[src/rtl/alu_data_port_if.sv]
// Bundled handshake and ALU-side signals for the byte-to-serial data port.
// The slave view belongs to the port; the master view belongs to whoever drives it.
interface alu_data_port_if #(
  parameter int REG_BITS = 8,
  parameter int NSHIFT   = 2
) ();
  logic                start;
  logic                pair;
  logic                need_input;
  logic                writeback;
  logic [REG_BITS-1:0] in_data;
  logic                in_valid;
  logic                in_ready;
  logic [REG_BITS-1:0] out_data;
  logic                out_valid;
  logic                out_ready;
  logic                active;
  logic [NSHIFT-1:0]   data_in1;
  logic [NSHIFT-1:0]   data_in2;
  logic [NSHIFT-1:0]   data_out;
  logic                busy;

  modport slave (
    input  start, pair, need_input, writeback,
    input  in_data, in_valid,
    output in_ready,
    output out_data, out_valid,
    input  out_ready,
    input  active, data_out,
    output data_in1, data_in2,
    output busy
  );

  modport master (
    output start, pair, need_input, writeback,
    output in_data, in_valid,
    input  in_ready,
    input  out_data, out_valid,
    output out_ready,
    output active, data_out,
    input  data_in1, data_in2,
    input  busy
  );
endinterface

[src/rtl/alu_data_port.sv]
// Byte-wide to bit-serial bridge: loads operand bytes, streams them to the ALU
// NSHIFT bits per active step while capturing the result, then returns result bytes.
module alu_data_port #(
  parameter int REG_BITS = 8,
  parameter int NSHIFT   = 2
) (
  input  logic              clk,
  input  logic              rst_n,
  alu_data_port_if.slave    bus
);

  localparam int WORD         = 2 * REG_BITS;
  localparam int SINGLE_STEPS = REG_BITS / NSHIFT;
  localparam int PAIR_STEPS   = WORD / NSHIFT;
  localparam int SW           = $clog2(PAIR_STEPS + 1);

  typedef enum logic [1:0] {
    ST_IDLE,
    ST_LOAD,
    ST_STREAM,
    ST_DRAIN
  } state_t;

  state_t          state_reg, state_next;
  logic            pair_reg, pair_next;
  logic            wb_reg, wb_next;
  logic            bcnt_reg, bcnt_next;
  logic [SW-1:0]   step_reg, step_next;
  logic [WORD-1:0] opnd_reg, opnd_next;
  logic [WORD-1:0] res_reg, res_next;
  logic [WORD-1:0] opnd_loaded;
  logic [SW-1:0]   last_step;

  assign last_step = pair_reg ? SW'(PAIR_STEPS - 1) : SW'(SINGLE_STEPS - 1);

  // Operand word with the incoming byte dropped into slot bcnt.
  genvar gi;
  generate
    for (gi = 0; gi < 2; gi++) begin : g_slot
      assign opnd_loaded[gi*REG_BITS +: REG_BITS] =
        (bcnt_reg == 1'(gi)) ? bus.in_data : opnd_reg[gi*REG_BITS +: REG_BITS];
    end
  endgenerate

  always_ff @(posedge clk or negedge rst_n) begin
    if (!rst_n) begin
      state_reg <= ST_IDLE;
      pair_reg  <= 1'b0;
      wb_reg    <= 1'b0;
      bcnt_reg  <= 1'b0;
      step_reg  <= '0;
      opnd_reg  <= '0;
      res_reg   <= '0;
    end else begin
      state_reg <= state_next;
      pair_reg  <= pair_next;
      wb_reg    <= wb_next;
      bcnt_reg  <= bcnt_next;
      step_reg  <= step_next;
      opnd_reg  <= opnd_next;
      res_reg   <= res_next;
    end
  end

  always_comb begin
    state_next = state_reg;
    pair_next  = pair_reg;
    wb_next    = wb_reg;
    bcnt_next  = bcnt_reg;
    step_next  = step_reg;
    opnd_next  = opnd_reg;
    res_next   = res_reg;

    case (state_reg)
      ST_IDLE: begin
        if (bus.start) begin
          pair_next = bus.pair;
          wb_next   = bus.writeback;
          bcnt_next = 1'b0;
          step_next = '0;
          res_next  = '0;
          if (!bus.need_input) begin
            opnd_next = '0;
          end
          state_next = bus.need_input ? ST_LOAD : ST_STREAM;
        end
      end

      ST_LOAD: begin
        if (bus.in_valid) begin
          opnd_next = opnd_loaded;
          // Slot 0 is last for a single transfer, slot 1 for a pair.
          if (bcnt_reg == pair_reg) begin
            bcnt_next  = 1'b0;
            state_next = ST_STREAM;
          end else begin
            bcnt_next = bcnt_reg + 1'b1;
          end
        end
      end

      ST_STREAM: begin
        if (bus.active) begin
          opnd_next = {{NSHIFT{1'b0}}, opnd_reg[WORD-1:NSHIFT]};
          res_next  = {bus.data_out, res_reg[WORD-1:NSHIFT]};
          step_next = step_reg + 1'b1;
          if (step_reg == last_step) begin
            state_next = wb_reg ? ST_DRAIN : ST_IDLE;
          end
        end
      end

      ST_DRAIN: begin
        if (bus.out_ready) begin
          if (bcnt_reg == pair_reg) begin
            bcnt_next  = 1'b0;
            state_next = ST_IDLE;
          end else begin
            bcnt_next = bcnt_reg + 1'b1;
          end
        end
      end

      default: begin
        state_next = ST_IDLE;
      end
    endcase
  end

  // A single transfer's captured byte sits in the upper half of res.
  assign bus.out_data  = (pair_reg && !bcnt_reg) ? res_reg[REG_BITS-1:0]
                                                 : res_reg[WORD-1:REG_BITS];
  assign bus.in_ready  = (state_reg == ST_LOAD);
  assign bus.out_valid = (state_reg == ST_DRAIN);
  assign bus.busy      = (state_reg != ST_IDLE);
  assign bus.data_in1  = opnd_reg[NSHIFT-1:0];
  assign bus.data_in2  = opnd_reg[NSHIFT-1:0];

endmodule
[src/flat_wrapper.sv]
// flat-port wrapper written by rule: the top's interface ports become plain ports
module alu_data_port_flat 
#(
  parameter int REG_BITS = 8,
  parameter int NSHIFT   = 2
)
  (clk, rst_n, bus_start, bus_pair, bus_need_input, bus_writeback, bus_in_data, bus_in_valid, bus_in_ready, bus_out_data, bus_out_valid, bus_out_ready, bus_active, bus_data_out, bus_data_in1, bus_data_in2, bus_busy);
  alu_data_port_if #(.REG_BITS(REG_BITS), .NSHIFT(NSHIFT)) bus_i ();
  input  logic clk;
  input  logic rst_n;
  input wire logic [$bits(bus_i.start)-1:0] bus_start;
  input wire logic [$bits(bus_i.pair)-1:0] bus_pair;
  input wire logic [$bits(bus_i.need_input)-1:0] bus_need_input;
  input wire logic [$bits(bus_i.writeback)-1:0] bus_writeback;
  input wire logic [$bits(bus_i.in_data)-1:0] bus_in_data;
  input wire logic [$bits(bus_i.in_valid)-1:0] bus_in_valid;
  output wire logic [$bits(bus_i.in_ready)-1:0] bus_in_ready;
  output wire logic [$bits(bus_i.out_data)-1:0] bus_out_data;
  output wire logic [$bits(bus_i.out_valid)-1:0] bus_out_valid;
  input wire logic [$bits(bus_i.out_ready)-1:0] bus_out_ready;
  input wire logic [$bits(bus_i.active)-1:0] bus_active;
  input wire logic [$bits(bus_i.data_out)-1:0] bus_data_out;
  output wire logic [$bits(bus_i.data_in1)-1:0] bus_data_in1;
  output wire logic [$bits(bus_i.data_in2)-1:0] bus_data_in2;
  output wire logic [$bits(bus_i.busy)-1:0] bus_busy;
  assign bus_i.start = bus_start;
  assign bus_i.pair = bus_pair;
  assign bus_i.need_input = bus_need_input;
  assign bus_i.writeback = bus_writeback;
  assign bus_i.in_data = bus_in_data;
  assign bus_i.in_valid = bus_in_valid;
  assign bus_in_ready = bus_i.in_ready;
  assign bus_out_data = bus_i.out_data;
  assign bus_out_valid = bus_i.out_valid;
  assign bus_i.out_ready = bus_out_ready;
  assign bus_i.active = bus_active;
  assign bus_i.data_out = bus_data_out;
  assign bus_data_in1 = bus_i.data_in1;
  assign bus_data_in2 = bus_i.data_in2;
  assign bus_busy = bus_i.busy;
  alu_data_port #(.REG_BITS(REG_BITS), .NSHIFT(NSHIFT)) u_core (.clk(clk), .rst_n(rst_n), .bus(bus_i));
endmodule
[config.mk]
export PLATFORM = asap7
export DESIGN_NAME = alu_data_port_flat
export DESIGN_NICKNAME = d
export VERILOG_FILES = /design/src/rtl/alu_data_port_if.sv /design/src/rtl/alu_data_port.sv /design/src/flat_wrapper.sv
export SDC_FILE = /design/constraint.sdc
export NUM_CORES = 1
export LEC_CHECK = 0
export BUFFER_PORTS_ARGS = -buffer_cell BUFx3_ASAP7_75t_R
export CORE_MARGIN = 1.2
export CORE_UTILIZATION = 60
export CORNER = WC
export CTS_CLUSTER_SIZE = 25
export DETAILED_ROUTE_END_ITERATION = 10
export GPL_TIMING_DRIVEN = 0
export PLACE_DENSITY_LB_ADDON = 0.2
export SETUP_SLACK_MARGIN = 30.0
export SYNTH_ARGS = -nofsm -noshare
export SYNTH_HDL_FRONTEND = slang
export SYNTH_SLANG_ARGS = --single-unit
[constraint.sdc]
# times in ps, capacitances in fF
create_clock -name clk -period 1058 [get_ports clk]
set_input_delay 158.7 -clock clk [delete_from_list [all_inputs] [get_ports clk]]
set_output_delay 158.7 -clock clk [all_outputs]
set_load 1 [all_outputs]
# Word level (Yosys, flattened, before mapping)
# Index checks and enable logic that the tools add are counted.
# op_classes
n_addsub	2
muxes	30
eq_ne	15
n_reduce_logical	13
# op_table
op	count
$mux W16	6
$pmux W16 S3	1
$pmux W16 S2	1
$mux W8	3
$mux W2	9
$reduce_and A6 Y1	2
$ne A2 B1 Y1 const B	5
$ne A2 B2 Y1 const B	5
$mux W4	2
$pmux W2 S4	1
$pmux W4 S2	1
$reduce_and A7 Y1	1
$reduce_bool A3 Y1	2
$add A4 B1 Y4 const B	1
$eq A2 B2 Y1 const B	2
$eq A4 B4 Y1	1
$mux W1	4
$reduce_and A4 Y1	1
$reduce_bool A2 Y1	2
$mux W3	1
$pmux W1 S3	1
$reduce_and A3 Y1	1
$eq A2 B1 Y1 const B	1
$logic_not A2 Y1	1
other kinds (5)	5
# totals
inputBits	19
wordCells	68
register_bits	41
output_inout_bits	15

# Depth between registers and ports, before layout
# Gate-level depths: netlist of run 1.
# depth
ltp_word	5
depth_mapped	7
ltp_nobuf	4

# Worst setup path after synthesis of run 1
# No wires, ideal clock.
# synth_path
path_kind	reg2out
from	register u_core.pair_reg
to	output bus_out_data[6]
stages_incl_launch_ff	5
arrival_time_ps	248.3
path_buffers	0
t_required_ps	899.3
slack_ps	651.0
path_cell_list	DFFASRHQNx1 > INVx1 > AND2x2 > NAND2x1 > OA21x2
# synth_between
elab_chain_cells	2
# synth_rtl
item	line	rtl
start, declared	alu_data_port.sv:25	logic pair_reg, pair_next;
start signal, assigned	alu_data_port.sv:56	pair_reg <= pair_next;
$logic_and A1 B1 Y1	alu_data_port.sv:131	assign bus.out_data = (pair_reg && !bcnt_reg) ? res_reg[REG_BITS-1:0]
$mux W8	alu_data_port.sv:131	
end, declared	flat_wrapper.sv:18	output wire logic [$bits(bus_i.out_data)-1:0] bus_out_data;
# No other way between the ends.

# Final worst setup path of run 1
# Same ends and word-level chain as after synthesis.

==> flow_summary.toml, run 1 <==
[yosys]
yosys-top-cells-count = "DFFASRHQNx1, INVx1, OA21x2"
synth.top_cell.area_share_pct = 46.8
yosysWarningCount = 1
synthTopCellsByArea = "DFFASRHQNx1, OAI22x1, AO22x1"
seq_area_frac_synth_pct = 46.8
ys_ff_latch = 41
synthFlopType = "DFFASRHQNx1"
synthCells = 219
async_flop_share_pct = 100
synth_most_common_cell = "DFFASRHQNx1"
avgSynthCellArea_um2 = 0.152
syn_area_um2 = 33.2
yosysTopAreaCell = "DFFASRHQNx1"
synth.distinct_cells = 33

[power_and_ir_drop]
p_int_uw = 134
p_sw_uw = 80.0
pwr-share-seq_pct = 32.0
vdd_drop_max_v = 0.00117
clock_power_share_pct = 10.9
power_density_nw_per_um2 = 5310
p_sw_share_pct = 37.4
combPwrFrac_pct = 57.1
p_leak_nw = 377

[clocking]
numCtsBuffers = 5
root_buffer = "BUFx2"
htree_levels = 2
postCtsHoldBufs = 0
clkLatencyLatePin_ps = 83
clock_sinks = 41
cts.repair.resized = 0
path_clk_slew_ps = 60
cts_tree = "done"
postCtsSetupRepairBufs = 0
clockBufferDepth = 2

[setup_path]
max_stage_delay_ps = 118
required_ps = 899
path_cells = "INVx1 -> AND2x2 -> NAND2x1 -> OA21x2 -> BUFx3"
worst-path-buf-inv = 2
reg2reg_setup_slack_ps = 641
critical-path-slowest-cell = "DFFASRHQNx1"
path_class = "reg2out"
setup.worst_path.start_class = "flop"
crit_family = "flip-flops"
crit_path_end_kind = "primary output"
crit_fanout = 9
cp_data_arrival_time_ps = 403

[layout]
finalNonFillerCells = 354
layout-drive-gt1-share_pct = 32.3
nNetsFinal = 318
fillers = 275
fin_util_pct = 74.9
area_growth_pct = 21.4
final_area_um2 = 40.4
antenna_cells = 0

[worst_hold_path]
hp-class = "reg2reg"

[sta]
hold_ws_ps = 72.6
fmax_mhz = 1780
tns_ps = 0
max_slew_margin_pct = 39.4
drv_slew = 0
setup_viol = 0
min_period_ps = 561
period_share_pct = 53.1
final-hold-violation-count = 0
tightest_slew_ps = 194
rsz0062_at_grt = "no"
fin_worst_skew_ps = 9.44

[placed_design]
place_hpwl_um = 458
dpl_cell_area_um2 = 39.5
portBuffers = 33
placed_cells = 346
place_congestion = 0.545

[routing]
vias = 2379
totalWireLength_um = 617
drc_errors = 0
wl_per_cell_um = 1.74
drt-initial-drc-count = 82
dr_wl_m4_um = 63
via_per_inst = 6.72
dr.pass1.iters = 3
ant_nets = 0
routed-wl-m3_um = 304
m2_length_um = 224

[global_routing]
grt_pass1_wl_um = 1030
grt_start_max_net_pins = 42
grt_overflow = 0
first_global_vias = 2226
grt_use_total_pct = 8.15

[floorplanning]
dieHeight_um = 9.84
rows = 27
start_util_pct = 61.6
coreArea_um2 = 53.9
ioPinCount = 34
dieArea_um2 = 96.9
fp.dieW_um = 9.84

[run]
maxCapViolations = 0

[status]
outcome = "finished clean"
[through the flow]
step / total power, mW / worst slack, ps
final: 0.214 / 497
after global routing: 0.223 / 476
after CTS: 0.215 / 494
after detailed placement: 0.192 / 595
after global placement: 0.190 / 600
after floorplan: 0.166 / 651
[layout by cell type, fill, tap and decap left out, types with 2 or more instances in the layout]
cell,synthesis,routed
AO22x1,14,14
AO22x2,2,2
AO32x1,5,5
OA21x2,17,17
BUFx4f,3,3
AND4x1,4,4
NAND2x1,9,9
INVx1,24,24
BUFx3,3,36
AND2x2,8,8
BUFx8,0,2
TIEHIx1,1,41
BUFx6f,2,2
AO21x1,8,8
OAI22x1,14,14
DFFASRHQNx1,41,41
NOR2x1,4,4
OAI21x1,2,2
OR4x1,14,14
NOR3x1,2,2
AOI21x1,9,9
BUFx2,12,17
XNOR2x2,2,2
AND3x1,9,9
[power groups by stage]
stage | Combinational (mW) | Sequential, mW | Clock [mW]
after floorplan | 0.0979 | 0.0682 | 0
after global placement | 0.121 | 0.0693 | 0
after detailed placement | 0.122 | 0.0697 | 0
after CTS | 0.122 | 0.0686 | 0.0235
after global routing | 0.129 | 0.0697 | 0.0245
final | 0.122 | 0.0686 | 0.0233
[metal layers]
metal,vias to the layer above,GRT usage (%),part of all wire [%]
M1,894,-,-
M2,1318,17.8,36
M3,146,16.4,49
M4,21,2.52,10
M5,0,3.14,3.9
M6,0,0,0
M7,-,0,0
[worst paths after layout]
path | cells after the start | from | to
hold / removal | 1 | u_core.res_reg[15]$_DFFE_PN0P_ | u_core.res_reg[13]$_DFFE_PN0P_
setup / recovery | 5 | u_core.pair_reg$_DFFE_PN0P_ | bus_out_data[6]
max in group asynchronous | 1 | rst_n | u_core.pair_reg$_DFFE_PN0P_
min in group asynchronous | 1 | rst_n | u_core.opnd_reg[0]$_DFFE_PN0P_
hold reg to reg | 1 | u_core.res_reg[15]$_DFFE_PN0P_ | u_core.res_reg[13]$_DFFE_PN0P_
setup reg to reg | 6 | u_core.state_reg[0]$_DFFE_PN0P_ | u_core.opnd_reg[10]$_DFFE_PN0P_
[kinds of logic after synthesis]
kind of cell | Yosys count | share of synthesized area [%]
and+or+nand+nor | 55 | 16.2
DFF | 41 | 46.8
other | 1 | 0.132
AOI/OAI and AO/OA | 73 | 26.3
xor gates and xnor gates | 2 | 0.965
buffers and inverters | 47 | 9.69
[area by class of cell]
type,count,area [um2],share of cell area (%)
inverters,26,1.18,2.93
multi-input cells,130,14.4,35.8
repair buffers,33,2.89,7.15
flip-flops and latches,41,15.5,38.5
tie cells,41,1.79,4.44
well taps,54,1.57,3.90
clock buffers,8,0.919,2.28
plain buffers,21,2.04,5.06
Power figures use the tool's default switching activity.
==> run 2: changes to the inputs <==
ABC_AREA = 1   (was unset)
CORE_UTILIZATION = 53   (was 60)
clock period = 479 ps   (was 1058 ps; I/O delays follow)
==> flow_summary.toml, run 2 <==
[status]
outcome = "finished clean"

[yosys]
yosys-top-cells-count = "INVx1, DFFASRHQNx1, OAI21x1"
synthFlopType = "DFFASRHQNx1"
ys_ff_latch = 41
synthTopCellsByArea = "DFFASRHQNx1, OAI21x1, INVx1"
avgSynthCellArea_um2 = 0.145
seq_area_frac_synth_pct = 43.3
synth_most_common_cell = "INVx1"
async_flop_share_pct = 100
synthCells = 248
synth.distinct_cells = 29
yosysTopAreaCell = "DFFASRHQNx1"
yosysWarningCount = 1
synth.top_cell.area_share_pct = 43.3
syn_area_um2 = 35.9

[sta]
final-hold-violation-count = 0
tightest_slew_ps = 194
fin_worst_skew_ps = 10.1
max_slew_margin_pct = 39.5
tns_ps = 0
layout_setup_ws_ps = 38.9
min_period_ps = 440
period_share_pct = 91.9
rsz0062_at_grt = "yes"
fmax_mhz = 2270
setup_viol = 0
drv_slew = 0

[floorplanning]
fp.dieW_um = 10.6
start_util_pct = 56.2
dieHeight_um = 10.6
ioPinCount = 34
dieArea_um2 = 113
rows = 29
coreArea_um2 = 63.8

[clocking]
path_clk_slew_ps = 63
htree_levels = 2
clockBufferDepth = 2
cts_tree = "done"
clock_sinks = 41
root_buffer = "BUFx2"
numCtsBuffers = 5
clkLatencyLatePin_ps = 82

[routing]
drt-initial-drc-count = 52
vias = 2477
dr.pass1.iters = 3
wl_per_cell_um = 1.62
ant_nets = 0
drc_errors = 0
via_per_inst = 6.21
totalWireLength_um = 647

[run]
maxCapViolations = 0

[global_routing]
grt_pass1_wl_um = 1060
grt_start_max_net_pins = 42
first_global_vias = 2227
grt_overflow = 0
grt_use_total_pct = 7.35

[power_and_ir_drop]
p_leak_nw = 457
combPwrFrac_pct = 61.0
clock_power_share_pct = 10.0
finalPower_uw = 487
p_int_uw = 280
p_sw_uw = 207
pwr-share-seq_pct = 29.0
power_density_nw_per_um2 = 11000
p_sw_share_pct = 42.4
vdd_drop_max_v = 0.00259

[setup_path]
required_ps = 407
cp_data_arrival_time_ps = 368
crit_path_end_kind = "primary output"
crit_fanout = 5
path_class = "reg2out"
setup.worst_path.start_class = "flop"

[layout]
nNetsFinal = 359
final_cell_mix = "INVx1, DFFASRHQNx1, TIEHIx1"
fin_util_pct = 69.4
antenna_cells = 0
area_growth_pct = 23.3
layout-drive-gt1-share_pct = 32.6
finalNonFillerCells = 399

[placed_design]
place_congestion = 0.557
dpl_worst_slack_ps = 40.0
place_hpwl_um = 472
placed_cells = 379
portBuffers = 33

[worst_hold_path]
hp-class = "in2async"
-- run 2: cell types whose count changed in the layout (fill, tap and decap cells not counted), sizes merged, moves of 3 or more --
cell	change
OAI21	+29
INV	+22
NOR2	+20
OR4	-13
AOI22	+12
OAI22	-12
OA21	-11
BUF	+7
AND4	-5
AO21	+5
AO32	-5
AND2	-4
AND3	-3
-- run 2: path summary, 6_finish.rpt --
| check | from | end | slack [ps] | cells past startpoint |
|---|---|---|---|---|
| max | u_core.bcnt_reg$_DFFE_PN0P_ | bus_out_data[3] | 39 | 5 |
| min | rst_n | u_core.res_reg[14]$_DFFE_PN0P_ | 6 | 1 |
| max reg2reg | u_core.state_reg[0]$_DFFE_PN0P_ | u_core.res_reg[9]$_DFFE_PN0P_ | 48 | 7 |
| min reg2reg | u_core.res_reg[3]$_DFFE_PN0P_ | u_core.res_reg[1]$_DFFE_PN0P_ | 85 | 1 |
| max in group asynchronous | rst_n | u_core.pair_reg$_DFFE_PN0P_ | 416 | 1 |
| min in group clk | bus_in_data[5] | u_core.opnd_reg[13]$_DFFE_PN0P_ | 7 | 3 |
-- run 2: per-stage QoR --
stage | cell area, um2 | hold WS, ps
5_1_grt | 44.3 | 0.0693
6_report | 44.3 | 6.18
2_1_floorplan | 37.7 | 43.6
3_5_place_dp | 42.2 | 85.6
4_1_cts | 43.8 | 4.59
3_3_place_gp | 42.2 | 84.7
-- run 2: kinds of logic after synthesis --
logic type | synth area share, %
other | 0.122
XOR/XNOR | 0.447
buffers and inverters | 11.8
AO/OA/AOI/OAI | 29.5
flip-flops | 43.3
AND/OR/NAND/NOR | 14.9
-- run 2: timing repair --
item,in CTS,in global routing
endpoints found under the hold margin,0,1
pin swaps,1,0
hold buffers,0,1
endpoints found under the setup margin,14,8
gates cloned,0,1
resized for setup,11,0
setup buffers,6,4
-- run 2: critical path, stage by stage, from the launching register on --
cell and delay, ps:
DFFASRHQNx1 112, INVx2 32, NOR2x2 33, BUFx2 48, AO21x1 35, BUFx3 28
-- run 2: final cells by class --
class | instances | area (um2)
Sequential cell | 41 | 15.5
Clock buffer | 7 | 0.744
Fill cell | 358 | 19.6
Timing Repair Buffer | 45 | 3.76
Multi-Input combinational cell | 142 | 16.3
Tie cell | 41 | 1.79
Tap cell | 58 | 1.69
Inverter | 47 | 2.25
Buffer | 17 | 2.14
Clock inverter | 1 | 0.102
-- run 2: power by group through the flow --
stage	clock network [mW]	logic [mW]	registers [mW]
after floorplan	0	0.230	0.143
after CTS	0.0496	0.292	0.141
after detailed placement	0	0.279	0.146
final	0.0485	0.297	0.141
after global routing	0.0521	0.312	0.144
after global placement	0	0.277	0.145
-- run 2: routing by layer --
metal	GRT usage (%)	vias up	routed length [um]
M1	-	951	-
M2	17.0	1355	237
M3	14.5	147	316
M4	2.17	24	69
M5	2.24	0	24
M6	0	0	0
M7	0	-	0
==> run 3: changes to the inputs <==
HOLD_SLACK_MARGIN = 12.0   (was unset)
==> flow_summary.toml, run 3 (synthesis gave the netlist of run 2 again) <==
[status]
outcome = "finished clean"

[worst_hold_path]
hp-class = "in2reg"
hold_depth = 3

[sta]
rsz0062_at_grt = "yes"
fin_worst_skew_ps = 9.62
min_period_ps = 438
max_slew_margin_pct = 41.2
period_share_pct = 91.5
drv_slew = 0
tightest_slew_ps = 188
final-hold-violation-count = 0
fmax_mhz = 2280
tns_ps = 0
setup_viol = 0

[clocking]
clock_sinks = 41
clkLatencyLatePin_ps = 81
clockBufferDepth = 2
numCtsBuffers = 5
cts_tree = "done"
htree_levels = 2
path_clk_slew_ps = 60
root_buffer = "BUFx2"

[setup_path]
required_ps = 407
r2r_end = "u_core.res_reg[9]$_DFFE_PN0P_"
path_cells = "INVx2 -> NOR2x2 -> BUFx2 -> AO21x1 -> BUFx3"
crit_end = "bus_out_data[3]"
max_stage_delay_ps = 111
cp_data_arrival_time_ps = 366
cp-startpoint = "u_core.bcnt_reg$_DFFE_PN0P_"
crit_fanout = 5
crit_path_end_kind = "primary output"
setup.worst_path.start_class = "flop"
critical-path-slowest-cell = "DFFASRHQNx1"
reg2reg_setup_slack_ps = 46
r2r_start = "u_core.state_reg[0]$_DFFE_PN0P_"
path_class = "reg2out"
r2r_cells = 7

[routing]
drc_errors = 0
totalWireLength_um = 656
vias = 2526
via_per_inst = 6.16
ant_nets = 0
wl_per_cell_um = 1.60
dr.pass1.iters = 2
drt-initial-drc-count = 54

[placed_design]
portBuffers = 33
dpl_cell_area_um2 = 42.2
place_congestion = 0.557
place_hpwl_um = 472

[global_routing]
grt_overflow = 0
first_global_vias = 2287
grt_pass1_wl_um = 1090
grt_use_total_pct = 7.49
grt_start_max_net_pins = 42

[layout]
area_growth_pct = 25.5
layout-drive-gt1-share_pct = 34.7
antenna_cells = 0
nNetsFinal = 370
final_cell_mix = "INVx1, DFFASRHQNx1, TIEHIx1"
final_area_um2 = 45.1

[floorplanning]
coreArea_um2 = 63.8
rows = 29
start_util_pct = 56.2
dieArea_um2 = 113
ioPinCount = 34
fp.dieW_um = 10.6
dieHeight_um = 10.6

[power_and_ir_drop]
power_density_nw_per_um2 = 10800
clock_power_share_pct = 9.9
p_sw_share_pct = 42.3
p_leak_nw = 468
p_sw_uw = 206
vdd_drop_max_v = 0.00260
p_int_uw = 281
finalPower_uw = 488
pwr-share-seq_pct = 29.0
combPwrFrac_pct = 61.1

[run]
maxCapViolations = 0
run 3: cell count changes in the layout (fill, tap and decap cells not counted):
cell   before  now
BUFx2      24   35
run 3: power groups by stage:
stage | clock, mW | combinational (mW) | sequential [mW]
global route | 0.0521 | 0.313 | 0.144
detailed placement | 0 | 0.279 | 0.146
CTS | 0.0496 | 0.294 | 0.141
global placement | 0 | 0.277 | 0.145
finish | 0.0483 | 0.298 | 0.141
floorplan | 0 | 0.230 | 0.143
run 3: area by class of cell:
type	count	area, um2
plain buffers	17	2.14
tie cells	41	1.79
repair buffers	56	4.56
well taps	58	1.69
multi-input cells	142	16.3
inverters	47	2.25
fillers	354	18.8
clock buffers	7	0.744
clock inverters	1	0.102
flip-flops and latches	41	15.5
run 3: worst max-delay path, delay by kind of cell (launching register included):
| family | cells | cell delay, ps |
|---|---|---|
| AND/OR/NAND/NOR | 1 | 32 |
| buffers and inverters | 3 | 107 |
| AO/OA/AOI/OAI | 1 | 35 |
| flip-flops | 1 | 111 |
run 3: through the flow:
step | std cells | worst slack [ps] | hold WS (ps) | util, %
after floorplan | 288 | 79.2 | 43.6 | -
after global placement | 379 | 42.5 | 84.7 | 66.2
after detailed placement | 379 | 40.0 | 85.6 | 66.2
after CTS | 404 | 36.1 | 14.3 | 69.9
after global routing | 410 | 23.8 | 18.8 | 70.6
final | 410 | 40.7 | 24.8 | 70.6
run 3: worst min path at each step:
stage	start	end
finish	bus_need_input	u_core.state_reg[1]$_DFFE_PN0P_
global route	bus_need_input	u_core.state_reg[1]$_DFFE_PN0P_
CTS	bus_in_data[7]	u_core.opnd_reg[15]$_DFFE_PN0P_
detailed placement	u_core.res_reg[3]$_DFFE_PN0P_	u_core.res_reg[1]$_DFFE_PN0P_
global placement	u_core.step_reg[1]$_DFFE_PN0P_	u_core.step_reg[1]$_DFFE_PN0P_
floorplan	rst_n	u_core.bcnt_reg$_DFFE_PN0P_
run 3: timing repair:
item / 4_1_cts / 5_1_grt
hold endpoints to repair: 24 / 1
pin swaps: 1 / 0
hold buffers: 11 / 1
setup buffers: 6 / 4
resized for setup: 11 / 0
endpoints found under the setup margin: 14 / 8
cloned: 0 / 1
run 3: layer usage:
metal | global-route usage (%) | up-vias | routed length [um]
M7 | 0 | - | 0
M1 | - | 973 | -
M6 | 0 | 0 | 0
M5 | 2.24 | 0 | 24
M4 | 2.13 | 24 | 63
M3 | 14.9 | 139 | 324
M2 | 17.2 | 1390 | 243
